[src/rtl/arb_req_ctrl.sv]
// Two-client request controller: each channel turns queued pushes into held
// requests toward the arbiter, counts BURST_LEN granted beats, then releases for one cycle.
module arb_req_chan #(
    parameter int BURST_LEN = 4,
    parameter int CNT_W     = 3
) (
    input  logic             clock,
    input  logic             reset,
    input  logic             push,
    input  logic             gnt,
    output logic             req,
    output logic             beat,
    output logic             done,
    output logic [CNT_W-1:0] pend,
    output logic             ovf
);
    localparam int BW = (BURST_LEN > 1) ? $clog2(BURST_LEN) : 1;
    localparam logic [BW-1:0]    BCNT_MAX = BW'(BURST_LEN - 1);
    localparam logic [CNT_W-1:0] PEND_MAX = '1;

    typedef enum logic [1:0] {IDLE, REQ, XFER, REL} state_t;

    state_t          state, state_nxt;
    logic [BW-1:0]   bcnt, bcnt_nxt;
    logic            last;

    always_comb begin
        state_nxt = state;
        bcnt_nxt  = bcnt;
        beat      = 1'b0;
        last      = 1'b0;
        case (state)
            IDLE: if (pend != '0) state_nxt = REQ;
            REQ, XFER: begin
                if (gnt) begin
                    beat = 1'b1;
                    // BURST_LEN=1 folds into this compare since BCNT_MAX is then 0
                    if (bcnt == BCNT_MAX) begin
                        last      = 1'b1;
                        state_nxt = REL;
                        bcnt_nxt  = '0;
                    end else begin
                        bcnt_nxt  = bcnt + BW'(1);
                        state_nxt = XFER;
                    end
                end else if (state == XFER) begin
                    state_nxt = REQ;
                end
            end
            REL:     state_nxt = (pend != '0) ? REQ : IDLE;
            default: state_nxt = IDLE;
        endcase
    end

    always_ff @(posedge clock) begin
        if (reset) begin
            state <= IDLE;
            bcnt  <= '0;
            req   <= 1'b0;
            done  <= 1'b0;
            pend  <= '0;
            ovf   <= 1'b0;
        end else begin
            state <= state_nxt;
            bcnt  <= bcnt_nxt;
            req   <= (state_nxt == REQ) || (state_nxt == XFER);
            done  <= last;
            // push and completion together cancel; a lone push at saturation is dropped
            case ({push, last})
                2'b10: begin
                    if (pend == PEND_MAX) ovf  <= 1'b1;
                    else                  pend <= pend + CNT_W'(1);
                end
                2'b01:   pend <= pend - CNT_W'(1);
                default: ;
            endcase
        end
    end
endmodule

module arb_req_ctrl #(
    parameter int BURST_LEN = 4,
    parameter int CNT_W     = 3
) (
    input  logic             clock,
    input  logic             reset,
    input  logic             push_0,
    input  logic             push_1,
    input  logic             gnt_0,
    input  logic             gnt_1,
    output logic             req_0,
    output logic             req_1,
    output logic             beat_0,
    output logic             beat_1,
    output logic             done_0,
    output logic             done_1,
    output logic [CNT_W-1:0] pend_0,
    output logic [CNT_W-1:0] pend_1,
    output logic             ovf_0,
    output logic             ovf_1
);
    localparam int NUM_CH = 2;

    logic [NUM_CH-1:0]            push_v, gnt_v, req_v, beat_v, done_v, ovf_v;
    logic [NUM_CH-1:0][CNT_W-1:0] pend_v;

    assign push_v = {push_1, push_0};
    assign gnt_v  = {gnt_1, gnt_0};

    genvar g;
    generate
        for (g = 0; g < NUM_CH; g++) begin : g_ch
            arb_req_chan #(.BURST_LEN(BURST_LEN), .CNT_W(CNT_W)) u_chan (
                .clock (clock),
                .reset (reset),
                .push  (push_v[g]),
                .gnt   (gnt_v[g]),
                .req   (req_v[g]),
                .beat  (beat_v[g]),
                .done  (done_v[g]),
                .pend  (pend_v[g]),
                .ovf   (ovf_v[g])
            );
        end
    endgenerate

    assign {req_1,  req_0}  = req_v;
    assign {beat_1, beat_0} = beat_v;
    assign {done_1, done_0} = done_v;
    assign {ovf_1,  ovf_0}  = ovf_v;
    assign pend_0 = pend_v[0];
    assign pend_1 = pend_v[1];
endmodule

[config.mk]
export PLATFORM = ihp-sg13g2
export DESIGN_NAME = arb_req_ctrl
export DESIGN_NICKNAME = d
export VERILOG_FILES = /design/src/rtl/arb_req_ctrl.sv
export SDC_FILE = /design/constraint.sdc
export NUM_CORES = 1
export LEC_CHECK = 0
export CAP_MARGIN = 20
export CORE_MARGIN = 25
export CORE_UTILIZATION = 46
export DETAILED_ROUTE_END_ITERATION = 7
export DONT_BUFFER_PORTS = 1
export HOLD_SLACK_MARGIN = 0.02
export PLACE_DENSITY = 0.63
export SETUP_SLACK_MARGIN = 0.2
export SYNTH_ARGS = -nofsm -noshare
export SYNTH_HDL_FRONTEND = slang
export SYNTH_HIERARCHICAL = 1
export SYNTH_SLANG_ARGS = --single-unit
[constraint.sdc]
create_clock -name clock -period 1.35 [get_ports clock]
set_clock_uncertainty 0.15 [all_clocks]
set_input_delay 0.0675 -clock clock [delete_from_list [all_inputs] [get_ports clock]]
set_output_delay 0.0675 -clock clock [all_outputs]
set_load 0.03 [all_outputs]
# Word-level counts from Yosys, hierarchy flattened
# Index checks and enable logic that the tools add are counted.
# word_totals
elab_cells,82
regBits,20
# op_classes
n_reduce_logical,16
n_addsub,6
mux,28
eq_ne,20
# ops
cell,n
"2-bit == test, second input constant",10
2-bit two-way mux,8
1-bit two-way mux,14
"2-bit by 1-bit == test with 1-bit output, second input constant",6
2-bit case mux with 3 select lines,2
3-bit case mux with 2 select lines,2
2-bit AND reduction,6
"3-bit by 1-bit adder with 3-bit output, second input constant",2
"3-bit == test, second input constant",2
3-bit two-way mux,2
3-bit nonzero test,2
"3-bit by 1-bit subtractor with 3-bit output, second input constant",2
"2-bit by 1-bit adder with 2-bit output, second input constant",2
2-bit logical NOT,2
"2-bit != test, second input constant",2
2-bit nonzero test,2
2-bit OR reduction,2
1-bit logical OR,2

# Depth between registers and ports, before layout
# Gate-level depths: netlist of run 1.
# logic_depth
depth_word,7
mapped_depth,5
mapped_depth_nobuf,5

# By module
# The synthesis of run 1 kept the hierarchy.
# by_module_without_submodules
mod,seq_area_each_um2,instances,cells_each,area_each_um2
arb_req_chan,489.9,2,58,961.6

# Least setup slack after synthesis of run 1
# Ideal clock, no wire load.
# synth_path
path_type,flip-flop to flip-flop
from,register g_ch[0].u_chan.state[0]
to,register g_ch[0].u_chan.bcnt[0]
t_required_ps,1076
period_less_slack_ps,1096
setup_ps,124
setup_slack_ps,254
arrival_time_ps,823
stages_incl_launch_ff,6
cell_sequence,dfrbpq_1 xor2_1 nand2_1 inv_1 xnor2_1 nor2_1
# synth_via
elab_chain_len,3
word_cells_on_any_way,4
classes_between,eq/ne (2); reduce/logical (2)
# synth_lines
element,line,source
start: declaration,23,"state_t state, state_nxt;"
start signal: assignment,64,state <= state_nxt;
2-bit by 1-bit == test with 1-bit output or 2-bit == test (tied branches),32,case (state)
2-bit OR reduction (*),32,
2-bit AND reduction (no source line) (*),-,
end signal: assignment,65,bcnt <= bcnt_nxt;
end: declaration,24,"logic [BW-1:0] bcnt, bcnt_nxt;"
# Mark *: on every way between the ends. The rest lies on a longest branch, timed or not.
# A chain may end at the register's enable or synchronous reset.

# Worst setup path in the final report of run 1
# layout_path
from,register g_ch[1].u_chan.state[0]
to,register g_ch[1].u_chan.pend[0]
# layout_via
elab_chain_len,6
word_cells_on_any_way,10
classes_between,eq/ne (5); mux (2); reduce/logical (3)
# layout_lines
element,line,source
start: declaration,23,
start signal: assignment,64,
2-bit by 1-bit == test with 1-bit output or 2-bit == test (tied branches),32,
2-bit OR reduction (*),32,
1-bit two-way mux (*),32,
2-bit == test or 2-bit by 1-bit == test with 1-bit output (tied branches),69,"case ({push, last})"
2-bit != test (no source line) or 2-bit nonzero test (tied branches),-,
2-bit AND reduction (no source line),-,
end signal: assignment,72,else pend <= pend + CNT_W'(1);
end signal: assignment,74,2'b01: pend <= pend - CNT_W'(1);
end: declaration,14,"output logic [CNT_W-1:0] pend,"
# Marks and branches as above.

==> impl_metrics.yaml, run 1 <==
die:
  die_w_um: 115
  core.rowCount: 16
  core-area_um2: 3860
  tap-cell-count: 0
  die_h_um: 115
  dieArea_um2: 13100
  io-pin-count: 20
  start_util_pct: 49.8
finish:
  layout.nets: 159
  multi_input_comb_area_um2: 902
  area_delta_synth_final_pct: 18.0
  antenna_cells: 0
  ff_latch_area_um2: 987
  final_area_um2: 2270
  drive_gt1_share_pct: 14.6
  n_fill_cell: 212
logic_synthesis:
  avgSynthCellArea_um2: 16.6
  synth_seq_area_share_pct: 50.9
  ys_top_cells_by_area: "dfrbpq_1 (51%), nor4_1 (6.8%), a221oi_1 (4.5%), a21oi_1 (3.8%), inv_1 (3.4%)"
  ys_top_cells_by_count: "dfrbpq_1 (20), inv_1 (12), nor4_1 (12)"
  ys_ff_latch: 20
  synth_top_area_cell: "dfrbpq_1"
  netlist-cell-type-count: 21
  syn-cell-area_um2: 1920
  yosysWarningCount: 5
  synth.most_common_cell: "dfrbpq_1"
  synth_ff_type: "dfrbpq_1"
  synth_cells: 116
  synthDominantCellAreaShare_pct: 50.9
timing:
  holdWs_ns: -0.225
  fmax_mhz: 834
  hold_viol: 20
  drv_fanout: 0
  rsz0062_at_grt: "true"
  slew_violations: 0
  period_share_pct: 88.8
  relSlewSlack_pct: 90.1
  setup_tns_ns: 0
  setup-violations-final: 0
  period_needed_ns: 1.20
  tightest_slew_ns: 0.248
global_routing:
  track_usage_pct: 3.77
  grt_overflow: 0
  grt_max_degree: 25
  antenna_found_initial: 0
  grt_pass1_wl_um: 5250
  grt_pass1_vias: 883
power_and_ir_drop:
  power_density_nw_per_um2: 563
  peakVddDrop_mv: 4.19
  power.internal_mw: 1.01
  clkPwrFrac_pct: 15.1
  combPwrFrac_pct: 13.6
  p_switching_mw: 0.268
  power.leakage_nw: 106
  pwr-share-seq_pct: 71.3
  switching_share_pct: 21.0
setup_path:
  r2r_cells: 5
  worst-setup-path-type: "flip-flop to flip-flop"
  cp_max_fo: 4
  rrSetupSlack_ns: 0.15
  cp-start-kind: "flip-flop"
  r2r-start: "g_ch[1].u_chan/state[0]"
  rr_endpoint: "g_ch[1].u_chan/pend[0]"
  cp.required_ns: 1.26
  arrival_ns: 1.11
  worstSetupEndpointType: "flip-flop"
route:
  drt_wl_total_um: 3400
  viasPerCell: 5.91
  drc: 0
  metal4_length_um: 67
  dr_total_vias: 893
  dr_wl_metal3_um: 1630
  wl_metal2_um: 1700
  drt_pre_antenna_iters: 4
  drt-initial-drc-count: 46
  wl_per_cell_um: 22.5
  antenna_left: 0
worst_hold_path:
  hold_path.class: "primary input to flip-flop"
  min_from: "reset"
  hold_depth: 1
  worstHoldEndpoint: "g_ch[0].u_chan/pend[0]"
placed_design:
  io_buffers: 0
  gp_congestion: 0.464
  hpwl_um: 2540
  placed_area_um2: 2070
clock_network:
  cts_sinks: 20
  root_buffer: "buf_2"
  cts_tree: "built"
  insertion_delay_ns: 0.19
  htreeDepth: 2
  ctsHoldBuffers: 1
  cts.clk_slew.worst_paths_ns: 0.06
  cts_buffer_depth: 2
  cts-buffers-inserted: 5
status:
  status: "finished with violations"
  violations: "negative hold slack"
run:
  maxCapViolCount: 0
==> kinds of logic (layout without fill, tap and decap cells) <==
family | count (synthesis) | after routing | synth area share [%]
flip-flops | 20 | 20 | 50.9
other | 2 | 20 | 0.755
XOR/XNOR | 8 | 8 | 6.04
AO/OA/AOI/OAI | 18 | 18 | 10.6
AND/OR/NAND/NOR | 52 | 52 | 26.8
buffers and inverters | 16 | 33 | 4.91
==> what timing repair did <==
action	in CTS	in global routing
pin swaps	4	9
setup buffers	7	3
hold endpoints to repair	20	20
setup endpoints to repair	6	11
resized for setup	1	15
==> worst max-delay path, cell delays in order (launching register included) <==
cell and delay (ns):
dfrbpq_2 0.20, xor2_1 0.19, buf_1 0.12, nand4_1 0.16, and2_1 0.13, a221oi_1 0.12
==> sequential cells by signal, summed over array words and instances (netlist names) <==
register,count
g_ch.u_chan/pend,6
g_ch.u_chan/bcnt,4
g_ch.u_chan/state,4
g_ch.u_chan/done,2
g_ch.u_chan/ovf,2
g_ch.u_chan/req,2
==> per-layer routing <==
layer	vias up	GRT usage, %	part of all wire (%)
Metal5	-	0	0.21
Metal4	2	0	2.0
Metal3	19	6.72	48
Metal2	391	8.53	50
Metal1	481	-	-
==> placed cells by master, fill, tap and decap left out <==
master	count
inv_2	1
buf_2	9
nor4_2	5
a21oi_2	1
and3_1	4
nand2_2	2
nand4_1	2
or3_1	2
buf_1	12
nand3b_1	4
a21oi_1	7
o21ai_1	2
nand2_1	2
a21o_1	2
a221oi_1	6
xnor2_1	4
dfrbpq_2	4
tiehi	20
nor3_1	6
dfrbpq_1	16
inv_1	11
nand2b_1	2
nand3_1	4
nor4_1	7
xor2_1	4
nor2_1	6
and2_1	6
==> power groups by stage <==
stage          clock network [mW]  logic, mW  registers [mW]
2_1_floorplan                   0      0.109           0.918
3_3_place_gp                    0      0.136           0.921
3_5_place_dp                    0      0.138           0.922
4_1_cts                     0.204      0.160           0.908
5_1_grt                     0.228      0.196           0.915
6_report                    0.193      0.174           0.911
==> per-stage QoR <==
step | utilization, % | power [mW] | std cells | hold WS [ns] | setup slack [ns]
after floorplan | - | 1.03 | 134 | 0.0233 | 0.254
after global placement | 53.6 | 1.06 | 136 | -0.0184 | 0.179
after detailed placement | 53.6 | 1.06 | 136 | -0.0166 | 0.156
after CTS | 56.6 | 1.27 | 149 | -0.225 | 0.192
after global routing | 58.8 | 1.34 | 151 | -0.234 | 0.0863
final | 58.8 | 1.28 | 151 | -0.225 | 0.152
==> worst max-delay path by stage <==
stage,startpoint,to,slack [ns],cells after the start
detailed placement,g_ch[1].u_chan/state[0],g_ch[1].u_chan/pend[0],0.16,4
global route,g_ch[1].u_chan/state[0],g_ch[1].u_chan/pend[0],0.09,6
CTS,g_ch[1].u_chan/state[0],beat_1,0.19,4
finish,g_ch[1].u_chan/state[0],g_ch[1].u_chan/pend[0],0.15,5
floorplan,g_ch[0].u_chan/state[0],g_ch[0].u_chan/bcnt[0],0.25,5
global placement,g_ch[1].u_chan/state[0],g_ch[1].u_chan/pend[1],0.18,4
==> area by class of cell <==
cell class	count	share of cell area, %
multi-input combinational	78	39.7
clock buffer	5	2.00
inverter	12	2.96
tie	20	6.39
timing repair buffer	16	5.44
sequential	20	43.5
Note: power is estimated with default switching activity, not from simulation.
==> run 2, diff against run 1 <==
==> constraint.sdc (replaced) <==
create_clock -name clock -period 1.35 [get_ports clock]
set_clock_uncertainty 0.15 [all_clocks]
set_input_delay 0.0675 -clock clock [delete_from_list [all_inputs] [get_ports clock]]
set_output_delay 0.0675 -clock clock [all_outputs]
set_load 0.05 [all_outputs]
==> run 2 against run 1 <==
The run still ends with negative hold slack unresolved. Fmax increased by 3.4%. Sequential share of layout area decreased by 1.9 points. Largest power group unchanged. Utilization increased by 2.6 points. Count of clock-buffer cells in the layout unchanged.
==> impl_metrics.yaml, run 2 (synthesized netlist as in run 1, its figures left out) <==
status:
  status: "finished with violations"
  violations: "negative hold slack"
setup_path:
  arrival_ns: 1.05
  rrSetupSlack_ns: 0.19
  r2r_cells: 5
  cp.required_ns: 1.24
  cp-start-kind: "flip-flop"
  cp_max_fo: 4
  worstSetupEndpointType: "flip-flop"
  cp-startpoint: "g_ch[1].u_chan/state[1]"
  rr_endpoint: "g_ch[1].u_chan/pend[0]"
  r2r-start: "g_ch[1].u_chan/state[1]"
  worst-setup-path-type: "flip-flop to flip-flop"
  crit_end: "g_ch[1].u_chan/pend[0]"
finish:
  ff_latch_area_um2: 987
  antenna_cells: 0
  finalNonFillerCells: 162
  drive_gt1_share_pct: 13.6
  multi_input_comb_area_um2: 858
  n_fill_cell: 205
  largest_reg_flops: 6
  final_cell_mix: "tiehi (20), buf_1 (20), dfrbpq_1 (16)"
  regMostFlops: "g_ch.u_chan/pend"
  top_regs: "g_ch.u_chan/pend (6), g_ch.u_chan/bcnt (4), g_ch.u_chan/state (4)"
  layout.nets: 170
  area_delta_synth_final_pct: 23.3
run:
  maxCapViolCount: 0
route:
  viasPerCell: 5.85
  drt_wl_total_um: 3620
  drc: 0
  dr_total_vias: 947
  wl_per_cell_um: 22.4
  antenna_left: 0
  drt_pre_antenna_iters: 4
  drt-initial-drc-count: 55
clock_network:
  htreeDepth: 2
  cts-buffers-inserted: 5
  cts.clk_slew.worst_paths_ns: 0.06
  root_buffer: "buf_2"
  cts_sinks: 20
  cts_tree: "built"
  cts_buffer_depth: 2
  insertion_delay_ns: 0.19
placed_design:
  hpwl_um: 2510
  place_inst: 138
  io_buffers: 0
  gp_congestion: 0.448
  place_ws_ns: 0.130
global_routing:
  grt_pass1_wl_um: 5220
  grt_overflow: 0
  antenna_found_initial: 0
  track_usage_pct: 3.73
  grt_pass1_vias: 872
  grt_max_degree: 25
die:
  io-pin-count: 20
  start_util_pct: 49.8
  dieArea_um2: 13100
  core.rowCount: 16
  core-area_um2: 3860
  tap-cell-count: 0
  die_h_um: 115
  die_w_um: 115
timing:
  drv_fanout: 0
  fin_ws_ns: 0.191
  slew_violations: 0
  rsz0062_at_grt: "true"
  setup-violations-final: 0
  holdWs_ns: -0.221
  setup_tns_ns: 0
  hold_viol: 20
  period_needed_ns: 1.16
  relSlewSlack_pct: 89.7
  period_share_pct: 85.8
  tightest_slew_ns: 0.259
  fmax_mhz: 863
power_and_ir_drop:
  power.leakage_nw: 103
  finalPower_mw: 1.35
  power_density_nw_per_um2: 568
  peakVddDrop_mv: 5.17
worst_hold_path:
  hold_path.class: "primary input to flip-flop"
==> run 2: changes by cell type in the layout (fill, tap and decap cells not counted), sizes merged <==
cell  before  now
buf       21   32
==> run 2: how the worst min path moves through the flow <==
| stage | startpoint | end | slack, ns | depth (start not counted) |
|---|---|---|---|---|
| detailed placement | reset | g_ch[1].u_chan/ovf | -0.02 | 1 |
| global placement | reset | g_ch[1].u_chan/ovf | -0.02 | 1 |
| CTS | reset | g_ch[1].u_chan/ovf | -0.22 | 1 |
| global route | reset | g_ch[0].u_chan/bcnt[0] | -0.23 | 1 |
| floorplan | gnt_0 | g_ch[0].u_chan/state[1] | 0.03 | 2 |
| finish | reset | g_ch[1].u_chan/ovf | -0.22 | 1 |
==> run 2: per-stage QoR <==
| stage | hold WS, ns | area [um^2] | utilization (%) |
|---|---|---|---|
| after floorplan | 0.0347 | 2060 | - |
| after global placement | -0.0186 | 2090 | 54.1 |
| after detailed placement | -0.0178 | 2090 | 54.1 |
| after CTS | -0.222 | 2210 | 57.3 |
| after global routing | -0.230 | 2370 | 61.4 |
| final | -0.221 | 2370 | 61.4 |
==> run 2: layout make-up <==
type,instances,area share [%]
Clock buffer,5,1.91
Tie cell,20,6.12
Timing Repair Buffer,27,10.9
Inverter,12,3.21
Sequential cell,20,41.6
Multi-Input combinational cell,78,36.2
==> run 2: critical path: stages, from the launching register on <==
cell	delay [ns]
dfrbpq_2	0.21
xor2_1	0.14
buf_2	0.13
a21o_1	0.14
o21ai_1	0.08
a221oi_1	0.17
==> run 2: timing repair <==
action,CTS,global route
setup buffers,9,10
pin swaps,5,6
hold endpoints to repair,20,20
setup endpoints to repair,6,10
resized for setup,6,15
==> run 2: report_power, final <==
part,total [mW],switching (mW),internal (mW)
sequential,0.912,0.0481,0.864
combinational,0.243,0.135,0.108
clock,0.193,0.119,0.0737
==> run 2: per-layer routing <==
| metal | vias to the layer above | track usage (%) | routed length, um | part of all wire (%) |
|---|---|---|---|---|
| Metal1 | 504 | - | - | - |
| Metal2 | 413 | 9.31 | 1940 | 53 |
| Metal3 | 30 | 5.99 | 1580 | 43 |
| Metal4 | 0 | 0 | 112 | 3.1 |
| Metal5 | - | 0 | 0 | 0 |
==> run 3, diff against run 2 <==
--- a/config.mk
+++ b/config.mk
@@ -12,7 +12,7 @@
 export DONT_BUFFER_PORTS = 1
 export HOLD_SLACK_MARGIN = 0.02
 export PLACE_DENSITY = 0.63
-export SETUP_SLACK_MARGIN = 0.2
+export SETUP_SLACK_MARGIN = 0.05
 export SYNTH_ARGS = -nofsm -noshare
 export SYNTH_HDL_FRONTEND = slang
 export SYNTH_HIERARCHICAL = 1
==> run 3 against run 2 <==
The flow now finishes without violations. Critical path type is now flip-flop to output port. Combinational power shrank 20%. Critical endpoint is now beat_0. Setup slack got worse by 0.044 ns. Largest power group unchanged. First-iteration DRC count decreased by 1.8%. Non-clock buffer count shrank 5. Global-route usage is essentially flat. Sequential power hardly changed.
==> impl_metrics.yaml, run 3 (synthesized netlist as in run 1, its figures left out) <==
status:
  status: "complete, no violations"
global_routing:
  grt_pass1_wl_um: 5200
  grt_overflow: 0
  antenna_found_initial: 0
  grt_pass1_vias: 859
  grt_max_degree: 25
  track_usage_pct: 3.71
power_and_ir_drop:
  peakVddDrop_mv: 5.22
  clkPwrFrac_pct: 15.3
  p_switching_mw: 0.298
  pwr-share-seq_pct: 69.9
  combPwrFrac_pct: 14.9
  power.internal_mw: 1.01
  power_density_nw_per_um2: 571
  power.leakage_nw: 106
  switching_share_pct: 22.8
placed_design:
  hpwl_um: 2590
  place_ws_ns: 0.149
  place_inst: 140
  io_buffers: 0
  placed_area_um2: 2100
  gp_congestion: 0.467
route:
  antenna_left: 0
  dr_total_vias: 922
  drc: 0
  drt-initial-drc-count: 54
  wl_per_cell_um: 22.4
  viasPerCell: 5.87
  drt_wl_total_um: 3520
  drt_pre_antenna_iters: 4
finish:
  final_cell_mix: "dfrbpq_1 (20), tiehi (20), buf_1 (15)"
  drive_gt1_share_pct: 4.46
  area_delta_synth_final_pct: 18.8
  regMostFlops: "g_ch.u_chan/pend"
  layout.nets: 165
  n_fill_cell: 220
  final_area_um2: 2280
  top_regs: "g_ch.u_chan/pend (6), g_ch.u_chan/bcnt (4), g_ch.u_chan/state (4)"
  antenna_cells: 0
  largest_reg_flops: 6
  fin_util_pct: 59.2
  finalNonFillerCells: 157
timing:
  fmax_mhz: 831
  period_share_pct: 89.1
  drv_fanout: 0
  period_needed_ns: 1.20
  tightest_slew_ns: 0.234
  setup_tns_ns: 0
  rsz0062_at_grt: "false"
  hold_viol: 0
  slew_violations: 0
  fin_ws_ns: 0.147
  relSlewSlack_pct: 90.7
  setup-violations-final: 0
die:
  core-area_um2: 3860
  core.rowCount: 16
  die_h_um: 115
  start_util_pct: 49.8
  dieArea_um2: 13100
  io-pin-count: 20
  tap-cell-count: 0
  die_w_um: 115
setup_path:
  cp_max_fo: 4
  path_cells: "xor2_1 -> nand2_1 -> inv_1 -> buf_4"
  cp.required_ns: 1.13
  slowest_stage: "dfrbpq_1"
  cp-start-kind: "flip-flop"
  path_buf_inv: 2
  worst-setup-path-type: "flip-flop to output port"
  arrival_ns: 0.99
  slowest_delay_ns: 0.21
  cp_top_family: "buffers and inverters"
  worstSetupEndpointType: "output port"
clock_network:
  cts.clk_slew.worst_paths_ns: 0.07
  root_buffer: "buf_2"
  insertion_delay_ns: 0.20
  cts_buffer_depth: 2
  cts_sinks: 20
  htreeDepth: 2
  cts-buffers-inserted: 5
  cts_tree: "built"
run:
  maxCapViolCount: 0
worst_hold_path:
  hold_path.class: "primary input to flip-flop"
[run 3: changes by cell type in the layout (fill, tap and decap cells not counted), sizes merged]
cell         change
buf             -10
dlygate4sd3      +5
[run 3: tightest hold or removal path: stages]
cell	delay, ns
nand3b_1	0.07
nor4_1	0.06
nor3_1	0.10
nor4_1	0.07
[run 3: timing repair]
| action | 4_1_cts | 5_1_grt |
|---|---|---|
| gates resized for setup | 2 | 1 |
| setup buffers | 2 | 1 |
| setup endpoints to repair | 2 | 3 |
| hold endpoints to repair | 20 | 0 |
| pin swaps | 2 | 1 |
| hold buffers | 5 | 0 |
[run 3: cell type report]
type	count	area, um^2	area share, %
flip-flops and latches	20	980	42.9
tie cells	20	145	6.35
repair buffers	22	214	9.37
inverters	12	65.3	2.86
clock buffers	5	45.4	1.99
multi-input cells	78	835	36.5
[run 3: path summary, 6_finish.rpt]
check | cells after the start | slack (ns) | endpoint | startpoint
worst min register to register | 2 | 0.21 | g_ch[1].u_chan/done | g_ch[1].u_chan/bcnt[1]
worst max register to register | 5 | 0.16 | g_ch[1].u_chan/pend[1] | g_ch[1].u_chan/state[0]
worst min-delay path | 4 | 0.04 | g_ch[0].u_chan/pend[2] | push_0
worst max-delay path | 4 | 0.15 | beat_0 | g_ch[0].u_chan/state[1]
[run 3: through the flow]
stage,power [mW],hold WS [ns]
after floorplan,1.05,0.0233
after global placement,1.08,-0.0189
after detailed placement,1.09,-0.0165
after CTS,1.30,0.0296
after global routing,1.35,0.0251
final,1.30,0.0436
[run 3: power by group through the flow]
stage / registers, mW / clock network [mW] / logic, mW
global route: 0.915 / 0.228 / 0.211
detailed placement: 0.925 / 0 / 0.161
CTS: 0.911 / 0.206 / 0.185
finish: 0.911 / 0.199 / 0.194
floorplan: 0.934 / 0 / 0.115
global placement: 0.923 / 0 / 0.160
[run 3: metal layers]
| layer | routed length (um) | track usage, % |
|---|---|---|
| Metal5 | 0 | 0 |
| Metal4 | 77 | 0 |
| Metal3 | 1690 | 6.21 |
| Metal2 | 1750 | 8.94 |
